File: src/rtl/alu_control_seq.sv
// LEGv8 ALU control: decodes {ALUOp, opcode} into a registered 4-bit ALU operation and
// sequences multi-cycle MUL/UDIV results behind a valid/ready handshake.
module alu_control_seq #(
  parameter int MUL_LAT = 4,
  parameter int DIV_LAT = 8,
  parameter int CNT_W   = 8
) (
  input  logic             clk,
  input  logic             reset_n,
  input  logic             in_valid,
  output logic             in_ready,
  input  logic [1:0]       alu_op,
  input  logic [10:0]      opcode,
  output logic             out_valid,
  input  logic             out_ready,
  output logic [3:0]       alu_operation,
  output logic             illegal,
  output logic             busy,
  output logic [CNT_W-1:0] op_count
);

  localparam int LAT_W = 6;
  localparam int N_OPS = 9;

  localparam logic [10:0] OPC_TAB [N_OPS] = '{
    11'b10001010000, 11'b10101010000, 11'b10001011000,
    11'b11001010000, 11'b11010011011, 11'b11010011010,
    11'b11001011000, 11'b10011011000, 11'b10011010110
  };
  localparam logic [3:0] CODE_TAB [N_OPS] = '{
    4'd0, 4'd1, 4'd2, 4'd3, 4'd4, 4'd5, 4'd6, 4'd8, 4'd9
  };

  localparam logic [LAT_W-1:0] MUL_M1 = LAT_W'(MUL_LAT - 1);
  localparam logic [LAT_W-1:0] DIV_M1 = LAT_W'(DIV_LAT - 1);

  typedef enum logic [1:0] {IDLE, BUSY, VALID} state_t;

  state_t           state_reg, state_next;
  logic [LAT_W-1:0] cnt_reg, cnt_next;
  logic [3:0]       op_reg, op_next;
  logic             ill_reg, ill_next;
  logic [CNT_W-1:0] count_reg, count_next;

  logic [N_OPS-1:0] hit;
  logic [3:0]       dec_op;
  logic             dec_ill;
  logic [LAT_W-1:0] dec_lat_m1;

  genvar gi;
  generate
    for (gi = 0; gi < N_OPS; gi++) begin : g_match
      assign hit[gi] = (opcode == OPC_TAB[gi]);
    end
  endgenerate

  always_comb begin
    dec_op  = 4'hF;
    dec_ill = 1'b1;
    case (alu_op)
      2'b00: begin dec_op = 4'd2; dec_ill = 1'b0; end
      2'b01: begin dec_op = 4'd7; dec_ill = 1'b0; end
      2'b10: begin
        for (int i = 0; i < N_OPS; i++) begin
          if (hit[i]) begin
            dec_op  = CODE_TAB[i];
            dec_ill = 1'b0;
          end
        end
      end
      default: begin dec_op = 4'hF; dec_ill = 1'b1; end
    endcase
  end

  // Remaining cycles after accept; zero means the result is presented next cycle.
  always_comb begin
    dec_lat_m1 = '0;
    if (dec_op == 4'd8)      dec_lat_m1 = MUL_M1;
    else if (dec_op == 4'd9) dec_lat_m1 = DIV_M1;
  end

  always_comb begin
    state_next = state_reg;
    cnt_next   = cnt_reg;
    op_next    = op_reg;
    ill_next   = ill_reg;
    in_ready   = 1'b0;
    out_valid  = 1'b0;
    busy       = 1'b0;
    case (state_reg)
      IDLE: in_ready = 1'b1;
      BUSY: begin
        busy = 1'b1;
        if (cnt_reg == LAT_W'(1)) begin
          state_next = VALID;
          cnt_next   = '0;
        end else begin
          cnt_next = cnt_reg - LAT_W'(1);
        end
      end
      VALID: begin
        out_valid = 1'b1;
        in_ready  = out_ready;
        if (out_ready && !in_valid) state_next = IDLE;
      end
      default: state_next = IDLE;
    endcase
    // A new accept overrides the hold/idle decision, giving back-to-back results.
    if (in_valid && in_ready) begin
      op_next  = dec_op;
      ill_next = dec_ill;
      if (dec_lat_m1 == '0) begin
        state_next = VALID;
      end else begin
        state_next = BUSY;
        cnt_next   = dec_lat_m1;
      end
    end
    count_next = (out_valid && out_ready) ? count_reg + CNT_W'(1) : count_reg;
  end

  always_ff @(posedge clk or negedge reset_n) begin
    if (!reset_n) begin
      state_reg <= IDLE;
      cnt_reg   <= '0;
      op_reg    <= '0;
      ill_reg   <= 1'b0;
      count_reg <= '0;
    end else begin
      state_reg <= state_next;
      cnt_reg   <= cnt_next;
      op_reg    <= op_next;
      ill_reg   <= ill_next;
      count_reg <= count_next;
    end
  end

  assign alu_operation = op_reg;
  assign illegal       = ill_reg;
  assign op_count      = count_reg;

endmodule

File: config.mk
export PLATFORM = asap7
export DESIGN_NAME = alu_control_seq
export DESIGN_NICKNAME = d
export VERILOG_FILES = /design/src/rtl/alu_control_seq.sv
export SDC_FILE = /design/constraint.sdc
export NUM_CORES = 1
export LEC_CHECK = 0
export BUFFER_PORTS_ARGS = -buffer_cell BUFx4_ASAP7_75t_R
export CAP_MARGIN = 0
export CORE_AREA = 1 1 6.9 7.1
export CORNER = TC
export CTS_CLUSTER_SIZE = 8
export DETAILED_ROUTE_END_ITERATION = 8
export DIE_AREA = 0 0 7.9 8.1
export PLACE_DENSITY_LB_ADDON = 0.2
export SYNTH_ARGS = -nofsm -noshare
export SYNTH_HDL_FRONTEND = slang
export SYNTH_SLANG_ARGS = --single-unit
File: constraint.sdc
# times in ps, capacitances in fF
create_clock -name clk -period 560 [get_ports clk]
set_clock_uncertainty 5 [all_clocks]
set_input_delay 112 -clock clk [delete_from_list [all_inputs] [get_ports clk]]
set_output_delay 112 -clock clk [all_outputs]
set_load 1 [all_outputs]
# Word-level counts from Yosys, hierarchy flattened
# Cells that the tools add are included.
classes:
  n_mux: 34
  eq_ne: 19
  addsub: 2
  reduce_logical: 9
ops:
  columns: ["op", "n"]
  rows:
  - ["11-bit equality test (second input constant)", 9]
  - ["4-bit 2-to-1 mux", 9]
  - ["6-bit 2-to-1 mux", 4]
  - ["4-bit one-hot mux with 3 select lines", 1]
  - ["1-bit 2-to-1 mux", 11]
  - ["8-bit by 1-bit adder with 8-bit output (second input constant)", 1]
  - ["4-bit equality test (second input constant)", 2]
  - ["2-bit 2-to-1 mux", 4]
  - ["6-bit by 1-bit equality test with 1-bit output (second input constant)", 1]
  - ["6-bit zero test", 1]
  - ["3-bit 2-to-1 mux", 2]
  - ["3-bit inequality test (second input constant)", 2]
  - ["2-bit one-hot mux with 3 select lines", 1]
  - ["6-bit by 1-bit subtractor with 6-bit output (second input constant)", 1]
  - ["2-bit by 1-bit equality test with 1-bit output (second input constant)", 2]
  - ["2-bit equality test (second input constant)", 2]
  - ["2-bit zero test", 2]
  - ["1-bit one-hot mux with 2 select lines", 2]
  - ["1-bit logical AND", 3]
  - ["3-bit AND reduction", 1]
  - ["2-bit inequality test (second input constant)", 1]
  - ["2-bit OR reduction", 1]
  - ["1-bit zero test", 1]
totals:
  elab_cells: 69
  regBits: 21
  inputBits: 17
  out_inout_bits: 16

# Longest topological paths before layout
# Gate-level depths: netlist of the first run.
logic_depth:
  word_depth: 17
  ltp_mapped: 7
  mapped_depth_nobuf: 6

# Least setup slack after synthesis of the first run
# No wires, ideal clock.
synth_path:
  path_type: "input-to-reg"
  startpoint: "input port out_ready"
  endpoint: "register count_reg[7] (netlist: op_count[7])"
  path_slack_ps: 239.6
  n_path_buf: 0
  setup_ps: 24.6
  stages: 6
  required_time_ps: 530.4
  arrival_ps: 290.8
  path_cell_list: "INVx1 OR5x1 OR3x1 OR2x2 OR3x1 XNOR2x1"
synth_between:
  elab_chain_cells: 1
synth_rtl:
  columns: ["element", "line", "source"]
  rows:
  - ["start: declaration", "15", "input logic out_ready,"]
  - ["1-bit logical AND", "119", "count_next = (out_valid && out_ready) ? count_reg + CNT_W'(1) : count_reg;"]
  - ["end signal: assignment", "134", "count_reg <= count_next;"]
  - ["end: declaration", "43", "logic [CNT_W-1:0] count_reg, count_next;"]
# No other way between the ends.
# A chain may end at the register's enable or synchronous reset.

# Final worst setup path of the first run
layout_path:
  startpoint: "register state_reg[0]"
  endpoint: "output port busy"
layout_between:
  elab_chain_cells: 2
layout_rtl:
  columns: ["element", "line", "source"]
  rows:
  - ["start: declaration", "39", "state_t state_reg, state_next;"]
  - ["start signal: assignment", "130", "state_reg <= state_next;"]
  - ["2-bit by 1-bit equality test with 1-bit output", "90", "case (state_reg)"]
  - ["1-bit 2-to-1 mux", "90", null]
  - ["end: declaration", "18", "output logic busy,"]
# No other way between the ends.

==> reports/metrics.cfg, run 1 <==
[die]
fp-row-count=22
io_pins=33
start_util_pct=53.0
dieArea_um2=64.0
die-height_um=8.10
die_x_um=7.90
fp.coreArea_um2=34.6

[power]
finalPower_mw=0.0713
power_leakage_nw=20.6
worst_ir_drop_vdd_uv=2440
power_density_nw_per_um2=2960

[timing]
final_hold_viol_count=0
fin_crit_ps=322
worst_pin_slew_ps=52.5
fin_setup_tns_ps=0
max_freq_ghz=3.11
setup_ws_ps=238
whs_ps=51.2
rsz0062_at_grt=false
relSlewSlack_pct=83.6
finalCritPeriodShare_pct=57.5
setup_viol=0
slew_violations=0

[route]
via_per_inst=5.57
final_antenna_net_count=0
routed_wl_um=314
drt_iter0_drc=18
wire_per_inst_um=1.34
vias=1304
drc=0
dr.pass1.iters=2

[yosys]
yosysWarnings=1
async_flop_share_pct=100
synth_ff_type=DFFASRHQNx1
syn_area_um2=18.4
yosysSeqAreaShare_pct=43.4
yosysTopAreaCell=DFFASRHQNx1
synth_area_leaders=DFFASRHQNx1, XNOR2x2, AND3x1
ys_ff_latch=21
syn_avg_cell_area_um2=0.135
yosysTopAreaCellShare_pct=43.4
synthCells=136
synth_common_cells=INVx1, DFFASRHQNx1, AND3x1
synth_most_common_cell=INVx1
synth.distinct_cells=24

[cts]
cts_buffers=3
cts_hold_buf=0
cts_sinks=21
cts_setup_buffers=0
htree_num_levels=1
cts_resized=0
clockRootBuffer=BUFx2
tritoncts=done
clk_pin_slew_ps=35
clock_path_buffers=2
worstSkewPairLatency_ps=47

[placed_design]
place.gp.congestion=0.475
post-place-ws_ps=207
portBuffers=32
place_area_um2=23.6
place_inst=230
dp_hpwl_um=271

[flow_run]
drv_cap=0

[setup_path]
path_class=reg -> out
endpoint_kind=output pin
path_max_fanout=5
regToRegEndpoint=op_count[7]$_DFFE_PN0P_
timing.rr.start=state_reg[0]$_DFFE_PN0P_
startpoint_type=flip-flop
cp.arrival_ps=205
rrSetupSlack_ps=262
worst-r2r-cell-count=6
critPathRequiredTime_ps=443

[cells_and_area]
diodes=0
final_area_um2=24.1
finalNonFillerCells=234
nets=208
drive_gt1_share_pct=36.3
largest_register_ff_count=8
postLayoutCoreUtil_pct=69.4
area_growth_pct=31.1

[global_route]
grt.total_usage_pct=6.62
use_m3_pct=13.5
top_usage_layer=M2
grtUsagem2_pct=13.6
grt_pass1_vias=1326
m4_usage_pct=2.42
grt_overflow=0
grt_max_degree=22
grt_pass1_wl_um=547

[hold_path]
min-delay-start=alu_operation[1]$_DFFE_PN0P_
holdPathStages=1
min_to=alu_operation[1]$_DFFE_PN0P_
hold_path_class=reg -> reg

[run_status]
status=finished, final reports clean

-- layout by cell type (no fill, tap or decap) --
| master | instances |
|---|---|
| BUFx4 | 32 |
| INVx1 | 28 |
| DFFASRHQNx1 | 21 |
| TIEHIx1 | 21 |
| AND3x1 | 14 |
| AND2x2 | 10 |
| XNOR2x2 | 9 |
| OA21x2 | 6 |
| NOR2x1 | 6 |
| AND4x1 | 5 |
| NAND2x1 | 5 |
| OR3x1 | 5 |
| OAI21x1 | 5 |
| OR2x2 | 3 |
| AOI22x1 | 3 |
| AO21x1 | 3 |
| BUFx2 | 3 |
| OA211x2 | 2 |
| OA22x2 | 2 |
| AOI21x1 | 1 |
| NAND3x1 | 1 |
| MAJx2 | 1 |
| OR5x1 | 1 |
| AO221x1 | 1 |
| XNOR2x1 | 1 |
| BUFx10 | 1 |
-- power breakdown --
group	internal (mW)	switching, mW
logic	0.00540	0.00570
clock network	0.0130	0.0132
registers	0.0334	0.000562
-- worst max path at each step --
stage / start / slack [ps] / end / cells after the start
floorplan: out_ready / 240 / op_count[7]$_DFFE_PN0P_ / 6
global placement: out_ready / 211 / op_count[7]$_DFFE_PN0P_ / 7
detailed placement: out_ready / 207 / op_count[7]$_DFFE_PN0P_ / 7
CTS: state_reg[0]$_DFFE_PN0P_ / 237 / busy / 3
global route: state_reg[0]$_DFFE_PN0P_ / 231 / busy / 3
finish: state_reg[0]$_DFFE_PN0P_ / 238 / busy / 3
-- logic make-up (layout without fill, tap and decap cells) --
kind of cell / count (synthesis) / in the layout / share of synthesized area (%)
fa+ha+maj: 1 / 1 / 0.715
compound gates: 23 / 23 / 14.6
flops: 21 / 21 / 43.4
buf+inv: 30 / 64 / 7.47
xor+xnor: 10 / 10 / 8.82
simple gates: 50 / 50 / 24.8
other cells: 1 / 21 / 0.238
-- area by class of cell --
cell class,instances,area (um^2)
Fill cell,187,10.6
Timing Repair Buffer,32,3.27
Tap cell,44,1.28
Sequential cell,21,7.96
Clock buffer,4,0.423
Multi-Input combinational cell,84,8.98
Inverter,28,1.22
Tie cell,21,0.919
-- per-layer routing --
layer	share of wire (%)	wire (um)
M2	34	106
M3	50	158
M4	11	35
M5	4.1	13
M6	0	0
M7	0	0
-- worst max-delay path: stages, from the launching register on --
cell and delay [ps]:
DFFASRHQNx1 79, INVx1 23, AND2x2 30, BUFx4 26
No activity file was read; power rests on OpenSTA's default activity.
==> run 2, diff against run 1 <==
- CORE_AREA: 1 1 6.9 7.1 -> 1 1 7 7.2
- DIE_AREA: 0 0 7.9 8.1 -> 0 0 8 8.2
- clock period: 560 -> 303 ps (I/O delays scaled with it)
==> run 2 against run 1 <==
Net effect:
- non-clock buffer count is 2 higher
- register-to-register slack worse by 240 ps
- sequential power is 85% higher
- sequential share of layout area is 0.24 points lower
- combinational power is 85% higher
- critical path depth is 3 higher
- first-iteration DRC count is 33% lower
- global-route usage is 0.48 points lower
- cell count is 0.85% higher
- cell area is 0.73% higher
==> reports/metrics.cfg, run 2 (synthesis results as in run 1) <==
[route]
dr.pass1.iters=3
final_antenna_net_count=0
wire_per_inst_um=1.31
drc=0
routed_wl_um=309
drt_iter0_drc=12
via_per_inst=5.58
vias=1316

[cells_and_area]
final_cell_mix=BUFx4, INVx1, DFFASRHQNx1, TIEHIx1, AND3x1
area_growth_pct=32.0
finalNonFillerCells=236
largest_register_ff_count=8
fillers=191
diodes=0
nets=210
drive_gt1_share_pct=37.0
final_common_cell=BUFx4

[die]
fp.coreArea_um2=35.3
start_util_pct=52.0
die_x_um=8
fp-row-count=22
io_pins=33
die-height_um=8.20
dieArea_um2=65.6

[placed_design]
place_inst=232
place.gp.congestion=0.486
portBuffers=32
dp_hpwl_um=267

[global_route]
grt.total_usage_pct=6.14
grt_pass1_vias=1281
grt_pass1_wl_um=536
grt_max_degree=22
grt_overflow=0

[hold_path]
hold_path_class=in -> async

[cts]
htree_num_levels=1
clock_path_buffers=2
clockRootBuffer=BUFx2
cts_sinks=21
cts_hold_buf=0
cts_resized=0
worstSkewPairLatency_ps=46
cts_buffers=3
clk_pin_slew_ps=36
tritoncts=done
cts_setup_buffers=0

[timing]
relSlewSlack_pct=83.7
slew_violations=0
rsz0062_at_grt=false
worst_pin_slew_ps=52.1
max_freq_ghz=3.59
fin_setup_tns_ps=0
whs_ps=8.55
fin_crit_ps=278
final_hold_viol_count=0
finalCritPeriodShare_pct=91.8
setup_viol=0

[power]
finalPower_mw=0.132
power_density_nw_per_um2=5430
worst_ir_drop_vdd_uv=1860
power_leakage_nw=21.0

[setup_path]
path_max_fanout=3
cpPeakStageDelay_ps=66
startpoint_type=flip-flop
worst-r2r-cell-count=6
cp.arrival_ps=303
critPathRequiredTime_ps=327
endpoint_kind=flip-flop
cpMostUsedCell=OR3x1
timing.rr.start=state_reg[0]$_DFFE_PN0P_
path_buf_inv=1
path_class=reg -> reg
cpLargestDelayFamily=simple AND/OR/NAND/NOR gates
regToRegEndpoint=op_count[7]$_DFFE_PN0P_
worst_path_max_delay_cell=DFFASRHQNx1
rrSetupSlack_ps=25
crit_chain=INVx1, OR5x1, OR3x1, OR2x2, OR3x1, XNOR2x1

[run_status]
status=finished, final reports clean

[flow_run]
drv_cap=0

==> run 2: metal layers <==
layer  up-vias  GRT usage [%]  wire [um]
M7           -              0          0
M4          18           2.40         31
M3          73           12.6        156
M2         693           13.0        111
M5           0           2.12         10
M6           0              0          0
M1         532              -          -
==> run 2: worst reg2reg max path: stages, from the launching register on <==
cell         delay, ps
DFFASRHQNx1         66
INVx1               17
OR5x1               53
OR3x1               38
OR2x2               31
OR3x1               37
XNOR2x1             14
==> run 2: area by class of cell <==
type                            count  area (um^2)  share of cell area (%)
Clock buffer                        4        0.423                    1.74
Tie cell                           21        0.919                    3.79
Tap cell                           44         1.28                    5.29
Sequential cell                    21         7.96                    32.9
Timing Repair Buffer               34         3.44                    14.2
Multi-Input combinational cell     84         8.98                    37.1
Inverter                           28         1.22                    5.05
==> run 2: how the worst max path moves through the flow <==
stage | startpoint | endpoint | slack (ps) | cells after the start
final | state_reg[0]$_DFFE_PN0P_ | op_count[7]$_DFFE_PN0P_ | 25 | 6
after global routing | state_reg[0]$_DFFE_PN0P_ | op_count[7]$_DFFE_PN0P_ | 19 | 6
after CTS | state_reg[0]$_DFFE_PN0P_ | op_count[7]$_DFFE_PN0P_ | 23 | 6
after detailed placement | out_ready | op_count[7]$_DFFE_PN0P_ | 9 | 7
after global placement | out_ready | op_count[7]$_DFFE_PN0P_ | 11 | 7
after floorplan | state_reg[0]$_DFFE_PN0P_ | op_count[7]$_DFFE_PN0P_ | 18 | 6
==> run 2: metrics by stage <==
stage	utilization, %	setup WS (ps)	instance area (um^2)
3_3_place_gp	67.5	11.4	23.8
2_1_floorplan	-	18.1	19.2
6_report	68.7	24.7	24.2
3_5_place_dp	67.5	8.71	23.8
4_1_cts	68.7	23.5	24.2
5_1_grt	68.7	19.2	24.2
==> run 2: report_power, final <==
group	switching, mW	total [mW]	internal [mW]
clock network	0.0242	0.0483	0.0240
logic	0.0105	0.0205	0.00999
registers	0.00106	0.0628	0.0617
